`src/rtl/a2s_pkg.sv`:
```
// rtl/a2s_pkg.sv - shared types and helpers for the async-to-sync receive path
package a2s_pkg;

    typedef enum logic {
        IDLE  = 1'b0,
        ACKED = 1'b1
    } a2s_rx_state_t;

    // Pointer width carries one extra wrap bit so full and empty are distinguishable.
    function automatic int ptr_w(input int depth);
        return $clog2(depth) + 1;
    endfunction

endpackage

```
`src/rtl/a2s_rx_fifo_if.sv`:
```
// rtl/a2s_rx_fifo_if.sv - handshake, stream and status bundle of the a2s receive FIFO
interface a2s_rx_fifo_if
    import a2s_pkg::*;
#(
    parameter int DW    = 64,
    parameter int DEPTH = 4,
    parameter int CNT_W = 32
) ();

    logic                      Si;
    logic [DW-1:0]             Din;
    logic                      So;
    logic [DW-1:0]             Dout;
    logic                      Dvalid;
    logic                      Dready;
    logic [ptr_w(DEPTH)-1:0]   Level;
    logic [CNT_W-1:0]          RxCount;
    logic                      ProtoErr;

    modport slave (
        input  Si, Din, Dready,
        output So, Dout, Dvalid, Level, RxCount, ProtoErr
    );

    modport master (
        output Si, Din, Dready,
        input  So, Dout, Dvalid, Level, RxCount, ProtoErr
    );

endinterface

```
`src/rtl/cdc_sync_chain.sv`:
```
// rtl/cdc_sync_chain.sv - reset-to-0 flop chain for a single asynchronous level
module cdc_sync_chain #(
    parameter int STAGES = 2
) (
    input  logic CLK,
    input  logic RESET,
    input  logic d,
    output logic q
);

    generate
        if (STAGES == 0) begin : g_wire
            // Source is already synchronous to CLK.
            assign q = d;
        end else begin : g_chain
            logic [STAGES-1:0] r_chain;

            always_ff @(posedge CLK) begin
                if (RESET) begin
                    r_chain <= '0;
                end else begin
                    r_chain[0] <= d;
                    for (int i = 1; i < STAGES; i++) begin
                        r_chain[i] <= r_chain[i-1];
                    end
                end
            end

            assign q = r_chain[STAGES-1];
        end
    endgenerate

endmodule

```
`src/rtl/a2s_rx_fifo.sv`:
```
// rtl/a2s_rx_fifo.sv - CLK-side 4-phase receive endpoint buffering words into a valid/ready FIFO
module a2s_rx_fifo
    import a2s_pkg::*;
#(
    parameter int DW          = 64,
    parameter int DEPTH       = 4,
    parameter int SYNC_STAGES = 2,
    parameter int CNT_W       = 32
) (
    input  logic          CLK,
    input  logic          RESET,
    a2s_rx_fifo_if.slave  rx
);

    localparam int PW = ptr_w(DEPTH);
    localparam int AW = PW - 1;

    logic                      w_si_s;
    logic                      r_si_d;
    a2s_rx_state_t             r_state;
    a2s_rx_state_t             w_state_nxt;

    logic [DEPTH-1:0][DW-1:0]  r_mem;
    logic [PW-1:0]             r_wr_ptr;
    logic [PW-1:0]             r_rd_ptr;
    logic [CNT_W-1:0]          r_rx_count;
    logic                      r_proto_err;

    logic                      w_empty;
    logic                      w_full;
    logic                      w_pop;
    logic                      w_accept;
    logic                      w_push;
    logic                      w_err_set;

    cdc_sync_chain #(
        .STAGES (SYNC_STAGES)
    ) u_si_sync (
        .CLK   (CLK),
        .RESET (RESET),
        .d     (rx.Si),
        .q     (w_si_s)
    );

    assign w_empty  = (r_wr_ptr == r_rd_ptr);
    assign w_full   = (r_wr_ptr[AW] != r_rd_ptr[AW]) &&
                      (r_wr_ptr[AW-1:0] == r_rd_ptr[AW-1:0]);
    assign w_pop    = !w_empty && rx.Dready;
    // A full FIFO can still take a word on the edge where its head is consumed.
    assign w_accept = !w_full || w_pop;

    always_comb begin
        w_state_nxt = r_state;
        w_push      = 1'b0;
        w_err_set   = 1'b0;
        case (r_state)
            IDLE: begin
                if (w_si_s) begin
                    if (w_accept) begin
                        w_push      = 1'b1;
                        w_state_nxt = ACKED;
                    end
                end else if (r_si_d) begin
                    // Request fell while we were still stalling it.
                    w_err_set = 1'b1;
                end
            end
            ACKED: begin
                if (!w_si_s) begin
                    w_state_nxt = IDLE;
                end
            end
            default: w_state_nxt = IDLE;
        endcase
    end

    always_ff @(posedge CLK) begin
        if (RESET) begin
            r_si_d      <= 1'b0;
            r_state     <= IDLE;
            r_wr_ptr    <= '0;
            r_rd_ptr    <= '0;
            r_rx_count  <= '0;
            r_proto_err <= 1'b0;
        end else begin
            r_si_d  <= w_si_s;
            r_state <= w_state_nxt;
            if (w_push) begin
                r_wr_ptr   <= r_wr_ptr + PW'(1);
                r_rx_count <= r_rx_count + CNT_W'(1);
            end
            if (w_pop) begin
                r_rd_ptr <= r_rd_ptr + PW'(1);
            end
            if (w_err_set) begin
                r_proto_err <= 1'b1;
            end
        end
    end

    always_ff @(posedge CLK) begin
        if (w_push) begin
            r_mem[r_wr_ptr[AW-1:0]] <= rx.Din;
        end
    end

    assign rx.So       = (r_state == ACKED);
    assign rx.Dout     = r_mem[r_rd_ptr[AW-1:0]];
    assign rx.Dvalid   = !w_empty;
    assign rx.Level    = r_wr_ptr - r_rd_ptr;
    assign rx.RxCount  = r_rx_count;
    assign rx.ProtoErr = r_proto_err;

endmodule

```
`src/flat_wrapper.sv`:
```
// flat-port wrapper written by rule: the top's interface ports become plain ports
module a2s_rx_fifo_flat import a2s_pkg::*;
#(
    parameter int DW          = 64,
    parameter int DEPTH       = 4,
    parameter int SYNC_STAGES = 2,
    parameter int CNT_W       = 32
)
  (CLK, RESET, rx_Si, rx_Din, rx_Dready, rx_So, rx_Dout, rx_Dvalid, rx_Level, rx_RxCount, rx_ProtoErr);
  a2s_rx_fifo_if #(.DW(DW), .DEPTH(DEPTH), .CNT_W(CNT_W)) rx_i ();
  input  logic CLK;
  input  logic RESET;
  input wire logic [$bits(rx_i.Si)-1:0] rx_Si;
  input wire logic [$bits(rx_i.Din)-1:0] rx_Din;
  input wire logic [$bits(rx_i.Dready)-1:0] rx_Dready;
  output wire logic [$bits(rx_i.So)-1:0] rx_So;
  output wire logic [$bits(rx_i.Dout)-1:0] rx_Dout;
  output wire logic [$bits(rx_i.Dvalid)-1:0] rx_Dvalid;
  output wire logic [$bits(rx_i.Level)-1:0] rx_Level;
  output wire logic [$bits(rx_i.RxCount)-1:0] rx_RxCount;
  output wire logic [$bits(rx_i.ProtoErr)-1:0] rx_ProtoErr;
  assign rx_i.Si = rx_Si;
  assign rx_i.Din = rx_Din;
  assign rx_i.Dready = rx_Dready;
  assign rx_So = rx_i.So;
  assign rx_Dout = rx_i.Dout;
  assign rx_Dvalid = rx_i.Dvalid;
  assign rx_Level = rx_i.Level;
  assign rx_RxCount = rx_i.RxCount;
  assign rx_ProtoErr = rx_i.ProtoErr;
  a2s_rx_fifo #(.DW(DW), .DEPTH(DEPTH), .SYNC_STAGES(SYNC_STAGES), .CNT_W(CNT_W)) u_core (.CLK(CLK), .RESET(RESET), .rx(rx_i));
endmodule
```
`config.mk`:
```
export PLATFORM = ihp-sg13g2
export DESIGN_NAME = a2s_rx_fifo_flat
export DESIGN_NICKNAME = d
export VERILOG_FILES = /design/src/rtl/a2s_pkg.sv /design/src/rtl/a2s_rx_fifo_if.sv /design/src/rtl/cdc_sync_chain.sv /design/src/rtl/a2s_rx_fifo.sv /design/src/flat_wrapper.sv
export SDC_FILE = /design/constraint.sdc
export NUM_CORES = 1
export LEC_CHECK = 0
export ABC_AREA = 1
export BUFFER_PORTS_ARGS = -buffer_cell sg13g2_buf_2
export CAP_MARGIN = 25
export CORE_MARGIN = 22
export CORE_UTILIZATION = 50
export DETAILED_ROUTE_END_ITERATION = 16
export GPL_TIMING_DRIVEN = 0
export PLACE_DENSITY_LB_ADDON = 0.05
export SKIP_LAST_GASP = 1
export SLEW_MARGIN = 20
export SYNTH_ARGS = -nofsm -noshare
export SYNTH_HDL_FRONTEND = slang
export SYNTH_SLANG_ARGS = --single-unit
```
`constraint.sdc`:
```
create_clock -name CLK -period 4.45 [get_ports CLK]
set_input_delay 0.2225 -clock CLK [delete_from_list [all_inputs] [get_ports CLK]]
set_output_delay 0.2225 -clock CLK [all_outputs]
set_load 0.02 [all_outputs]
```
; ---- Word level (Yosys, flattened, before mapping)
; Cells that the tools add are included.
; W data, S select, Z words.
[op_classes]
n_addsub = 4
n_lt_le_gt_ge = 3
n_eq_ne = 3
mux = 13
bitwise = 1
n_reduce_logical = 6
[ops]
columns = operator, count
row1 = $bwmux W256, 1
row2 = $bmux W64 S2, 1
row3 = $demux W64 S2, 1
row4 = $mux W64, 2
row5 = $add A32 B1 Y32 const B, 1
row6 = $mux W1, 7
row7 = $add A3 B1 Y3 const B, 2
row8 = $lt A2 B3 Y1 const B, 2
row9 = $eq A3 B3 Y1, 1
row10 = $logic_and A1 B1 Y1, 3
row11 = $sub A3 B3 Y3, 1
row12 = $eq A2 B2 Y1, 1
row13 = $ge A2 B1 Y1 const B, 1
row14 = $logic_not A1 Y1, 2
row15 = $pmux W1 S2, 1
row16 = $logic_or A1 B1 Y1, 1
row17 = $ne A1 B1 Y1, 1
row18 = $not A1 Y1, 1
[word_totals]
ff_bits = 299
in_bits = 68
wordCells = 41

; ---- Longest topological paths before layout
; Gate-level depths: netlist of the first run.
[logic_depth]
word_depth = 7
depth_mapped = 15
mapped_depth_nobuf = 15

; ---- Cells and area by module
; Synthesis of the first run repeated with hierarchy kept, for this count alone.
[hier_totals]
cells_unflattened = 1450
area_unflattened_um2 = 24129.1
[modules_own_cells]
columns = mod, instances, cells_each, area_per_inst_um2, seq_area_each_um2
row1 = a2s_rx_fifo, 1, 1443, 23987.6, 14549.7
row2 = cdc_sync_chain, 1, 7, 141.5, 98.0

; ---- Least setup slack after synthesis of the first run
; No wires, ideal clock.
[synth_timing]
path_kind = flip-flop to flip-flop
from = register u_core.r_wr_ptr[0]
to = register u_core.r_rx_count[25], in the netlist u_core.rx.RxCount[25]
setup_time_ps = 120
arrival_time_ps = 1456
t_required_ps = 4330
slack_ps = 2874
stages_incl_launch_ff = 13
n_path_buf = 1
synth_period_minus_slack_ps = 1576
path_cell_list = dfrbpq_1 -> buf_8 -> xor2_1 -> nor2_1 -> nand2_1 -> nand4_1 -> nor3_2 -> nand4_1 -> nor3_2 -> nand3_1 -> nor3_1 -> nor2b_1 -> nor2_1
[synth_between]
elab_chain_cells = 7
[synth_rtl]
columns = item, line
row1 = start: declaration, a2s_rx_fifo.sv:24  ; logic [PW-1:0] r_wr_ptr;
row2 = start signal: assignment, a2s_rx_fifo.sv:89  ; r_wr_ptr <= r_wr_ptr + PW'(1);
row3 = $eq A3 B3 Y1 or $eq A2 B2 Y1 (tied branches), "a2s_rx_fifo.sv:45, a2s_rx_fifo.sv:47"
row4 = $logic_not A1 Y1 or $logic_and A1 B1 Y1 (tied branches), "a2s_rx_fifo.sv:48, a2s_rx_fifo.sv:46"
row5 = $logic_and A1 B1 Y1 or $logic_not A1 Y1 (tied branches), "a2s_rx_fifo.sv:48, a2s_rx_fifo.sv:50"
row6 = $logic_or A1 B1 Y1 (*), a2s_rx_fifo.sv:50  ; assign w_accept = !w_full || w_pop;
row7 = $mux W1 (*), a2s_rx_fifo.sv:59  ; if (w_accept) begin
row8 = $mux W1 (*), a2s_rx_fifo.sv:58  ; if (w_si_s) begin
row9 = $mux W1 (*), a2s_rx_fifo.sv:56  ; case (r_state)
row10 = end signal: assignment, a2s_rx_fifo.sv:90  ; r_rx_count <= r_rx_count + CNT_W'(1);
row11 = end: declaration, a2s_rx_fifo.sv:26  ; logic [CNT_W-1:0] r_rx_count;
; Every way passes the cells marked *; elsewhere a longest branch is shown, timed or not.
; A chain may end at the register's enable or synchronous reset.

; ---- Worst setup path in the final report of the first run
[layout_timing]
from = register u_core.r_wr_ptr[1]
to = register u_core.r_mem[201] (netlist name)
[layout_between]
elab_chain_cells = 7
[layout_rtl]
columns = item, line
row1 = branches (longest 7 deep; another with $lt A2 B3 Y1), -
row2 = end signal: indexed assignment, a2s_rx_fifo.sv:103  ; r_mem[r_wr_ptr[AW-1:0]] <= rx.Din;
row3 = end: declaration, a2s_rx_fifo.sv:23  ; logic [DEPTH-1:0][DW-1:0] r_mem;
; Parallel ways; which one is timed is not known.

==> results.rst, run 1 <==
.. list-table::
   :header-rows: 1

   * - Metric
     - Value
   * - Detailed placement HPWL
     - 41,980 µm
   * - Total number of yosys warnings
     - 1
   * - Final net count
     - 2,130
   * - Crit path kind
     - reg2reg
   * - Most common cell after layout, fill and taps aside
     - o21ai_1
   * - # DRC
     - 0
   * - Proportion of layout cells with a drive suffix above 1
     - 0.1134
   * - Clock latency of the later-clocked register in the worst-skew pair
     - 0.31 ns
   * - Port Buffer Count
     - 168
   * - Classification of the worst-slack hold path
     - in2reg
   * - Max-fanout violation count
     - 0
   * - Leakage dissipation
     - 1204 nW
   * - Required time at the worst-slack endpoint
     - 4.61 ns
   * - DIE AREA
     - 69,400 µm²
   * - Residual antenna-violating net count after detailed routing
     - 0
   * - Cts-stage hold buffer count
     - 0
   * - Cells on worst reg2reg path
     - 13
   * - Growth of design area from synthesis to finish
     - 26.78%
   * - Die height
     - 263.4 µm
   * - Vias
     - 11.46k
   * - Hold Vio Cnt, Final
     - 0
   * - Synth area leaders
     - dfrbpq_1 (61%), o21ai_1 (15%), nand2_1 (8.7%), nor2_1 (3.4%), a22oi_1 (2.9%)
   * - Number of antenna violations at the first check in global routing
     - 0
   * - Register-to-register setup slack
     - 2.32 ns
   * - Largest net degree at the start of global routing
     - 9
   * - Outcome
     - finished clean
   * - Placeable core region
     - 47,160 µm²
   * - Post-synthesis sequential area ratio
     - 0.6085
   * - Number of ports placed on the die boundary
     - 170
   * - TritonCTS clock tree
     - built
   * - Well tap count
     - 0
   * - Detailed Route Iter0 Violations
     - 556
   * - Metal4 wire length
     - 1417 µm
   * - Number of cells after detailed placement
     - 2,013
   * - Cells on Worst Hold Path
     - 2
   * - Final instance count without filler cells
     - 2,063
   * - Detailed-routing wirelength on Metal2
     - 28,280 µm
   * - Number of H-tree levels
     - 3
   * - Post-CTS sizing
     - 0
   * - Start point of the worst min-delay path
     - rx_Si
   * - Number of flip-flops and latches in the synthesized netlist
     - 299
   * - Largest clock skew in the final design
     - 0.009811 ns
   * - Clock-pin slew reported for the worst setup and hold paths after clock tree synthesis
     - 0.03 ns
   * - Min Clock Period, post-route
     - 2.132 ns
   * - Global-route wire length before repair
     - 82,340 µm
   * - Pre-CTS worst setup slack
     - 2.372 ns
   * - Via count of the first global-routing pass
     - 11.90k
   * - Setup repair after global routing missed its margin
     - no
   * - Width of the die
     - 263.4 µm
   * - Maximum root-to-sink buffer count
     - 3
   * - R2r endpoint
     - u_core.r_mem[201]
   * - Gate count of the mapped netlist
     - 1,452
   * - Reg2Reg Launch Point
     - u_core.r_wr_ptr[1]
   * - Number of diodes
     - 0
   * - Relative slew margins
     - 0.8811
   * - Overall power of the completed layout
     - 6.990 mW
   * - Routed wire length on Metal3
     - 24,980 µm
   * - Number of iterations in the first detailed-routing pass
     - 5
   * - Number of buffers added by the clock tree synthesis step
     - 47
   * - Netlist Area Pre-Place
     - 24,080 µm²
   * - CTS sink count
     - 299
   * - Global route total overflow
     - 0
   * - Last weighted congestion value of the routability-driven placer
     - 0.5238
   * - Post-route worst hold slack
     - 0.08839 ns
   * - Routed wire length
     - 54,710 µm
   * - Average footprint of a synthesized cell
     - 16.58 µm²
   * - Crit path launch type
     - flop
   * - CP Max Fanout
     - 8
   * - Smallest setup slack after layout
     - 2.318 ns
   * - Share of the synthesized area in the top cell type
     - 0.6085
   * - Transition at the pin with the smallest max-transition slack
     - 0.2983 ns
   * - Post-CTS Setup Bufs
     - 0
   * - Vias per cell
     - 5.555
   * - Clock root buffer master
     - buf_8
   * - Max VDD drop
     - 8851 µV
   * - Achievable frequency
     - 469.1 MHz
   * - Max-capacitance violation count
     - 0
   * - Leading cell types in the layout, fill and taps excluded
     - o21ai_1 (387), dfrbpq_1 (299), tiehi (299)
   * - Area of placed instances
     - 28,450 µm²
   * - Final cell utilization of the core
     - 0.6472
   * - Biggest area consumer among synthesized cells
     - dfrbpq_1
   * - Period utilization
     - 0.4791
   * - Arrival time of data at the critical path endpoint
     - 2.29 ns
   * - End of the worst hold path
     - u_core.u_si_sync.g_chain.r_chain[0]
   * - Initial core utilization
     - 0.5105
   * - Total routing resource utilization after global routing
     - 0.1020
   * - FP Rows
     - 57
   * - # setup viols final
     - 0
   * - Average detailed-routed wire length per instance
     - 26.52 µm
   * - Finished Cell Area
     - 30,520 µm²
   * - Count of pins over their slew limit
     - 0
   * - Final-layout setup total negative slack
     - 0 ns
   * - Power density over the cells
     - 229.0 nW/µm²
   * - Synth unique cells
     - 24
   * - Critical path endpoint category
     - flop
-- logic make-up (layout without fill, tap and decap cells) --
logic type,count (synthesis),in the layout,synth area share
xor+xnor,7,7,0.004221
buf+inv,208,521,0.05706
compound gates,463,463,0.1792
other cells,1,299,0.0003015
flops,299,299,0.6085
simple gates,474,474,0.1507
-- how the worst max path moves through the flow --
stage	startpoint	depth (start not counted)	to	slack, ns
2_1_floorplan	u_core.r_wr_ptr[0]	12	u_core.rx.RxCount[25]	2.87
3_3_place_gp	u_core.r_wr_ptr[1]	11	u_core.r_mem[248]	2.63
3_5_place_dp	u_core.r_wr_ptr[1]	13	u_core.r_mem[201]	2.37
4_1_cts	u_core.r_rd_ptr[0]	9	rx_Dout[26]	2.30
5_1_grt	u_core.r_wr_ptr[1]	13	u_core.r_mem[252]	2.15
6_report	u_core.r_wr_ptr[1]	13	u_core.r_mem[201]	2.32
-- flip-flops by register name, summed over array words and instances, names as in the netlist --
signal,flops
u_core.rx.ProtoErr,1
u_core.r_wr_ptr,3
u_core.rx.So,1
u_core.r_rd_ptr,3
u_core.u_si_sync.g_chain.r_chain,2
u_core.r_si_d,1
u_core.rx.RxCount,32
u_core.r_mem,256
-- layout make-up --
type,instances,area [µm²]
clock buffer,50,2072
inverter,108,589.7
multi-input combinational,944,8047
sequential,299,14650
buffer,100,783.8
timing repair buffer,263,2214
tie,299,2170
fill,2420,16640
-- synthesized netlist by cell type, drive strengths merged --
cell type,instances
buf,100
nand4,7
nand2,292
nor3,38
nor2b,8
xor2,2
inv,108
o21ai,387
nand3b,1
nand3,9
nor2,117
xnor2,5
dfrbpq,299
a21oi,12
tiehi,1
and2,2
a22oi,64
-- layer usage --
layer,up-vias,track usage,part of all wire
Metal4,4,0.0008782,0.026
Metal5,-,0,0.00057
Metal1,6010,-,-
Metal3,224,0.1696,0.46
Metal2,5222,0.2455,0.52
-- report_power, final --
group / switching (mW) / internal (mW) / total, mW
Combinational: 0.406 / 0.239 / 0.646
Sequential: 0.0874 / 3.99 / 4.08
Clock: 0.781 / 1.48 / 2.26
-- critical path, cell delays in order, from the launching register on --
cell and delay [ns]:
dfrbpq_1 0.18, buf_8 0.08, xnor2_1 0.12, nand2_2 0.06, nor2_2 0.04, nor2_1 0.18, inv_2 0.12, nor2b_1 0.17
nand2_1 0.15, buf_1 0.16, buf_1 0.21, buf_1 0.16, buf_1 0.20, o21ai_1 0.14
(Power assumes the default switching activity.)
==> run 2, diff against run 1 <==
Clock period 4.45 ns to 1.84 ns, I/O delays scaled along.
==> results.rst, run 2 (synthesized netlist as in run 1, its figures left out) <==
.. list-table::
   :header-rows: 1

   * - Metric
     - Value
   * - Maximum root-to-sink buffer count
     - 3 (unchanged)
   * - Crit path kind
     - reg2reg
   * - Achievable frequency
     - 569.0 MHz (+21%)
   * - Metal4 capacity usage during global routing
     - 0.0008782 (unchanged)
   * - Metal4 wire length
     - 1758 µm (+24%)
   * - Growth of design area from synthesis to finish
     - 28.98%
   * - Reg2Reg Launch Point
     - u_core.r_wr_ptr[1]
   * - Setup crit end
     - u_core.r_mem[201]
   * - Arrival time of data at the critical path endpoint
     - 1.92 ns (-0.37 ns)
   * - Number of cells after detailed placement
     - 2,013 (unchanged)
   * - Period utilization
     - 0.9551 (+0.4760)
   * - Port Buffer Count
     - 168 (unchanged)
   * - Clock latency of the later-clocked register in the worst-skew pair
     - 0.31 ns (about the same)
   * - Average detailed-routed wire length per instance
     - 26.41 µm (-0.40%)
   * - Width of the die
     - 263.4 µm (unchanged)
   * - Number of diodes
     - 0 (unchanged)
   * - Final instance count without filler cells
     - 2,085 (+1.1%)
   * - FP Rows
     - 57 (unchanged)
   * - Last weighted congestion value of the routability-driven placer
     - 0.5238 (unchanged)
   * - # DRC
     - 0 (unchanged)
   * - Cells on worst reg2reg path
     - 13 (unchanged)
   * - Clock-pin slew reported for the worst setup and hold paths after clock tree synthesis
     - 0.03 ns (about the same)
   * - Classification of the worst-slack hold path
     - in2reg
   * - # setup viols final
     - 0 (unchanged)
   * - Final-layout setup total negative slack
     - 0 ns (unchanged)
   * - TritonCTS clock tree
     - built
   * - Hold Vio Cnt, Final
     - 0 (unchanged)
   * - DIE AREA
     - 69,400 µm² (unchanged)
   * - Global Route Metal2 Usage
     - 0.2463 (+0.0008155)
   * - Leading cell types in the layout, fill and taps excluded
     - o21ai_1 (387), dfrbpq_1 (299), tiehi (299)
   * - Number of iterations in the first detailed-routing pass
     - 5 (unchanged)
   * - Number of H-tree levels
     - 3 (unchanged)
   * - Fill cells
     - 2,385 (-1.4%)
   * - Largest net degree at the start of global routing
     - 9 (unchanged)
   * - Proportion of layout cells with a drive suffix above 1
     - 0.1506 (+0.03717)
   * - Clock root buffer master
     - buf_8
   * - Flip-flop count of the largest register after layout
     - 256 (unchanged)
   * - Placeable core region
     - 47,160 µm² (unchanged)
   * - Power density over the cells
     - 545.4 nW/µm² (+140%)
   * - Max VDD drop
     - 21,710 µV (+150%)
   * - Routed wire length on Metal3
     - 25,060 µm (+0.34%)
   * - Routed wire length
     - 55,070 µm (+0.67%)
   * - Outcome
     - finished clean
   * - Setup repair after global routing missed its margin
     - yes
   * - Vias per cell
     - 5.553 (about the same)
   * - Relative slew margins
     - 0.9031 (+0.02207)
   * - Vias
     - 11.58k (+1.0%)
   * - Final net count
     - 2,152 (+1.0%)
   * - Number of ports placed on the die boundary
     - 170 (unchanged)
   * - Well tap count
     - 0 (unchanged)
   * - Metal3 track utilization from global routing
     - 0.1699 (+0.0002457)
   * - Global route total overflow
     - 0 (unchanged)
   * - Overall power of the completed layout
     - 16.93 mW (+140%)
   * - Transition at the pin with the smallest max-transition slack
     - 0.2429 ns (-0.05535 ns)
   * - Detailed-routing wirelength on Metal2
     - 28,230 µm (-0.20%)
   * - Required time at the worst-slack endpoint
     - 2.00 ns (-2.61 ns)
   * - Leakage dissipation
     - 1184 nW (-1.6%)
   * - Detailed Route Iter0 Violations
     - 609 (+9.5%)
   * - Crit path launch type
     - flop
   * - Final cell utilization of the core
     - 0.6584 (+0.01120)
   * - Via count of the first global-routing pass
     - 11.96k (+0.55%)
   * - Max-fanout violation count
     - 0 (unchanged)
   * - Count of pins over their slew limit
     - 0 (unchanged)
   * - Largest clock skew in the final design
     - 0.008742 ns (-0.001069 ns)
   * - Critical path endpoint category
     - flop
   * - Finished Cell Area
     - 31,050 µm² (+1.7%)
   * - Global-route wire length before repair
     - 82,560 µm (+0.27%)
   * - Detailed placement HPWL
     - 41,980 µm (unchanged)
   * - Total routing resource utilization after global routing
     - 0.1023 (+0.0002489)
   * - Die height
     - 263.4 µm (unchanged)
   * - Most common cell after layout, fill and taps aside
     - o21ai_1
   * - R2r endpoint
     - u_core.r_mem[201]
   * - CP Max Fanout
     - 8 (unchanged)
   * - Number of buffers added by the clock tree synthesis step
     - 47 (unchanged)
   * - Area of placed instances
     - 28,450 µm² (unchanged)
   * - Number of antenna violations at the first check in global routing
     - 0 (unchanged)
   * - Max-capacitance violation count
     - 0 (unchanged)
   * - Register-to-register setup slack
     - 0.08 ns (-2.24 ns)
   * - Initial core utilization
     - 0.5105 (unchanged)
   * - Min Clock Period, post-route
     - 1.757 ns (-0.3745 ns)
   * - Most crowded layer after global routing
     - Metal2
   * - Residual antenna-violating net count after detailed routing
     - 0 (unchanged)
   * - CTS sink count
     - 299 (unchanged)
   * - Launching element of the worst setup path
     - u_core.r_wr_ptr[1]
## run 2: where the power goes
group          total [mW]  internal [mW]  switching, mW
combinational        1.60          0.612          0.985
sequential           9.87           9.66          0.211
clock                5.47           3.58           1.88
total                16.9           13.9           3.08
## run 2: cell type report
| class | count | area [µm²] | share of cell area |
|---|---|---|---|
| buffer | 100 | 789.3 | 0.02542 |
| inverter | 108 | 589.7 | 0.01899 |
| sequential | 299 | 14650 | 0.4717 |
| multi-input combinational | 944 | 8054 | 0.2594 |
| timing repair buffer | 285 | 2729 | 0.08788 |
| tie | 299 | 2170 | 0.06988 |
| clock buffer | 50 | 2072 | 0.06673 |
## run 2: how the worst min path moves through the flow
| stage | from | endpoint | slack (ns) | cells after the start |
|---|---|---|---|---|
| final | rx_Din[34] | u_core.r_mem[98] | 0.02 | 3 |
| after global routing | rx_Din[56] | u_core.r_mem[120] | 0.0004 | 3 |
| after floorplan | rx_Si | u_core.u_si_sync.g_chain.r_chain[0] | 0.18 | 1 |
| after global placement | u_core.u_si_sync.g_chain.r_chain[0] | u_core.u_si_sync.g_chain.r_chain[1] | 0.25 | 1 |
| after detailed placement | u_core.u_si_sync.g_chain.r_chain[0] | u_core.u_si_sync.g_chain.r_chain[1] | 0.25 | 1 |
| after CTS | rx_Din[19] | u_core.r_mem[147] | 0.001 | 3 |
## run 2: layer usage
| layer | part of all wire | vias to the layer above |
|---|---|---|
| Metal5 | 0.00045 | - |
| Metal4 | 0.032 | 2 |
| Metal3 | 0.46 | 247 |
| Metal2 | 0.51 | 5281 |
| Metal1 | - | 6048 |
## run 2: critical path, cell delays in order (launching register included)
cell	delay (ns)
dfrbpq_1	0.18
buf_8	0.08
xnor2_1	0.12
nand2_2	0.06
nor2_2	0.04
nor2_2	0.11
inv_2	0.10
nor2b_2	0.10
nand2_1	0.12
buf_2	0.14
buf_2	0.15
buf_1	0.14
buf_2	0.16
o21ai_1	0.12
## run 2: metrics by stage
step / setup slack (ns) / hold slack, ns
global route: -0.06168 / 0.0004054
detailed placement: -0.2378 / 0.2538
CTS: -0.03520 / 0.001295
finish: 0.08262 / 0.02371
floorplan: 0.2645 / 0.1821
global placement: 0.01887 / 0.2491
## run 2: repair_timing
item / in CTS / in global routing
setup endpoints to repair: 242 / 246
hold endpoints to repair: 20 / 3
pin swaps: 0 / 5
resized for setup: 33 / 61
hold buffers: 11 / 3
setup buffers: 0 / 8
==> run 3, diff against run 2 <==
Settings changed: SKIP_LAST_GASP 1 to not set.
Clock period 1.84 ns to 1.5 ns, I/O delays scaled along.
==> results.rst, run 3 (synthesized netlist as in run 1, its figures left out) <==
.. list-table::
   :header-rows: 1

   * - Metric
     - Value
   * - Failing checks
     - setup timing
   * - Residual antenna-violating net count after detailed routing
     - 0 (unchanged)
   * - Routed wire length
     - 59,880 µm (+8.7%)
   * - Count of pins over their slew limit
     - 0 (unchanged)
   * - Number of cells after detailed placement
     - 2,013 (unchanged)
   * - Final-layout setup total negative slack
     - -0.2350 ns (-0.2350 ns)
   * - Relative slew margins
     - 0.9067 (+0.003597)
   * - Proportion of layout cells with a drive suffix above 1
     - 0.2142 (+0.06355)
   * - Classification of the worst-slack hold path
     - in2reg
   * - Final net count
     - 2,229 (+3.6%)
   * - CTS sink count
     - 299 (unchanged)
   * - Min Clock Period, post-route
     - 1.562 ns (-0.1952 ns)
   * - Number of buffers added by the clock tree synthesis step
     - 47 (unchanged)
   * - DIE AREA
     - 69,400 µm² (unchanged)
   * - Detailed placement HPWL
     - 42,280 µm (+0.73%)
   * - Hold Vio Cnt, Final
     - 0 (unchanged)
   * - Largest net degree at the start of global routing
     - 9 (unchanged)
   * - # DRC
     - 0 (unchanged)
   * - Number of diodes
     - 0 (unchanged)
   * - Fill cells
     - 2,082 (-13%)
   * - Launching element of the worst setup path
     - u_core.r_rd_ptr[1]
   * - Number of iterations in the first detailed-routing pass
     - 5 (unchanged)
   * - CP Max Fanout
     - 5 (-3)
   * - Maximum root-to-sink buffer count
     - 3 (unchanged)
   * - Vias per cell
     - 5.635 (+1.5%)
   * - Number of ports placed on the die boundary
     - 170 (unchanged)
   * - Required time at the worst-slack endpoint
     - 1.68 ns (-0.32 ns)
   * - Clock latency of the later-clocked register in the worst-skew pair
     - 0.31 ns (about the same)
   * - Max-fanout violation count
     - 0 (unchanged)
   * - Reg2Reg Launch Point
     - u_core.r_rd_ptr[1]
   * - Max VDD drop
     - 14,570 µV (-33%)
   * - Clock-pin slew reported for the worst setup and hold paths after clock tree synthesis
     - 0.03 ns (about the same)
   * - Number of H-tree levels
     - 3 (unchanged)
   * - Well tap count
     - 0 (unchanged)
   * - Final instance count without filler cells
     - 2,162 (+3.7%)
   * - Detailed Route Iter0 Violations
     - 730 (+20%)
   * - Routed wire length on Metal3
     - 26,150 µm (+4.3%)
   * - Most common cell after layout, fill and taps aside
     - o21ai_1
   * - Vias
     - 12.18k (+5.2%)
   * - Global-route wire length before repair
     - 85,320 µm (+3.3%)
   * - Via count of the first global-routing pass
     - 12.26k (+2.5%)
   * - Die height
     - 263.4 µm (unchanged)
   * - Detailed-routing wirelength on Metal2
     - 31,010 µm (+9.8%)
   * - Global route total overflow
     - 0 (unchanged)
   * - Width of the die
     - 263.4 µm (unchanged)
   * - Power density over the cells
     - 620.5 nW/µm² (+14%)
   * - Max-capacitance violation count
     - 0 (unchanged)
   * - Overall power of the completed layout
     - 21.18 mW (+25%)
   * - Smallest setup slack after layout
     - -0.06220 ns (-0.1448 ns)
   * - Largest clock skew in the final design
     - 0.01003 ns (+0.001286 ns)
   * - Growth of design area from synthesis to finish
     - 41.75%
   * - Start point of the worst min-delay path
     - rx_Din[28]
   * - Metal4 wire length
     - 2672 µm (+52%)
   * - Clock root buffer master
     - buf_8
   * - Last weighted congestion value of the routability-driven placer
     - 0.5235 (about the same)
   * - FP Rows
     - 57 (unchanged)
   * - Outcome
     - finished, violations left
   * - Placeable core region
     - 47,160 µm² (unchanged)
   * - Initial core utilization
     - 0.5105 (unchanged)
   * - Total routing resource utilization after global routing
     - 0.1056 (+0.003277)
   * - Highest signal layer in the routed design
     - Metal5
   * - Setup repair after global routing missed its margin
     - yes
   * - Number of antenna violations at the first check in global routing
     - 0 (unchanged)
   * - TritonCTS clock tree
     - built
   * - Arrival time of data at the critical path endpoint
     - 1.74 ns (-0.18 ns)
   * - Port Buffer Count
     - 168 (unchanged)
   * - Leakage dissipation
     - 1093 nW (-7.7%)
   * - Achievable frequency
     - 640.1 MHz (+12%)
   * - # setup viols final
     - 6 (+6)
   * - Leading cell types in the layout, fill and taps excluded
     - o21ai_1 (387), tiehi (299), dfrbpq_1 (285)
   * - Critical path endpoint category
     - flop
   * - Crit path kind
     - reg2reg
   * - Average detailed-routed wire length per instance
     - 27.69 µm (+4.8%)
   * - Period utilization
     - 1.041 (+0.08637)
   * - Crit path launch type
     - flop
   * - Transition at the pin with the smallest max-transition slack
     - 0.2339 ns (-0.009020 ns)
   * - Pre-CTS worst setup slack
     - -0.5128 ns (-0.2750 ns)
   * - Flip-flop count of the largest register after layout
     - 256 (unchanged)
run 3: changes by cell type in the layout (fill, tap and decap cells not counted), moves of 14 or more:
cell,delta
buf_8,+76
nand2_2,+16
dfrbpq_1,-14
buf_16,+20
dfrbpq_2,+14
nand2_1,-16
buf_1,-38
buf_2,-18
dlygate4sd3_1,+28
run 3: worst paths after layout:
kind | end | slack [ns] | cells past startpoint
worst min register to register | u_core.u_si_sync.g_chain.r_chain[1] | 0.26 | 1
worst max register to register | u_core.rx.RxCount[13] | -0.06 | 16
worst max-delay path | u_core.rx.RxCount[13] | -0.06 | 16
worst min-delay path | u_core.r_mem[220] | 0.02 | 3
run 3: where the power goes:
part	internal, mW	total [mW]	switching, mW
registers	11.8	12.1	0.272
logic	1.00	2.29	1.29
clock network	4.40	6.77	2.37
total	17.2	21.2	3.93
run 3: worst max-delay path, stage by stage (launching register included):
cell and delay (ns):
dfrbpq_2 0.21, xnor2_1 0.13, nand2_2 0.06, nor2_2 0.05
nor3_2 0.12, nand4_1 0.16, buf_1 0.11, buf_2 0.07
buf_1 0.06, buf_1 0.06, buf_1 0.06, buf_1 0.07
buf_1 0.07, buf_1 0.06, buf_1 0.06, nand2_1 0.03
a21oi_1 0.04
run 3: cell type report:
type,count,area [µm²],area share
buffer,95,1395,0.04088
clock buffer,50,2072,0.06072
inverter,108,615.1,0.01802
multi-input combinational,944,8230,0.2412
sequential,299,14670,0.4300
tie,299,2170,0.06359
timing repair buffer,367,4971,0.1457
run 3: what timing repair did:
item	4_1_cts	5_1_grt
pin swaps	25	59
setup buffers	38	33
hold buffers	39	3
gates resized for setup	239	228
cloned	0	0
endpoints found under the setup margin	331	312
endpoints found under the hold margin	106	5
run 3: per-stage QoR:
stage | utilization | area (µm²) | hold slack, ns
after detailed placement | 0.6034 | 28460 | 0.2474
after CTS | 0.6862 | 32360 | 0.0006737
after global routing | 0.7236 | 34130 | 0.0002313
final | 0.7236 | 34130 | 0.02008
after floorplan | - | 26240 | 0.1651
after global placement | 0.5888 | 27770 | 0.2429
run 3: per-layer routing:
| metal | track usage | vias to the layer above |
|---|---|---|
| Metal1 | - | 6222 |
| Metal2 | 0.2572 | 5572 |
| Metal3 | 0.1721 | 381 |
| Metal4 | 0.002070 | 8 |
| Metal5 | 0 | - |
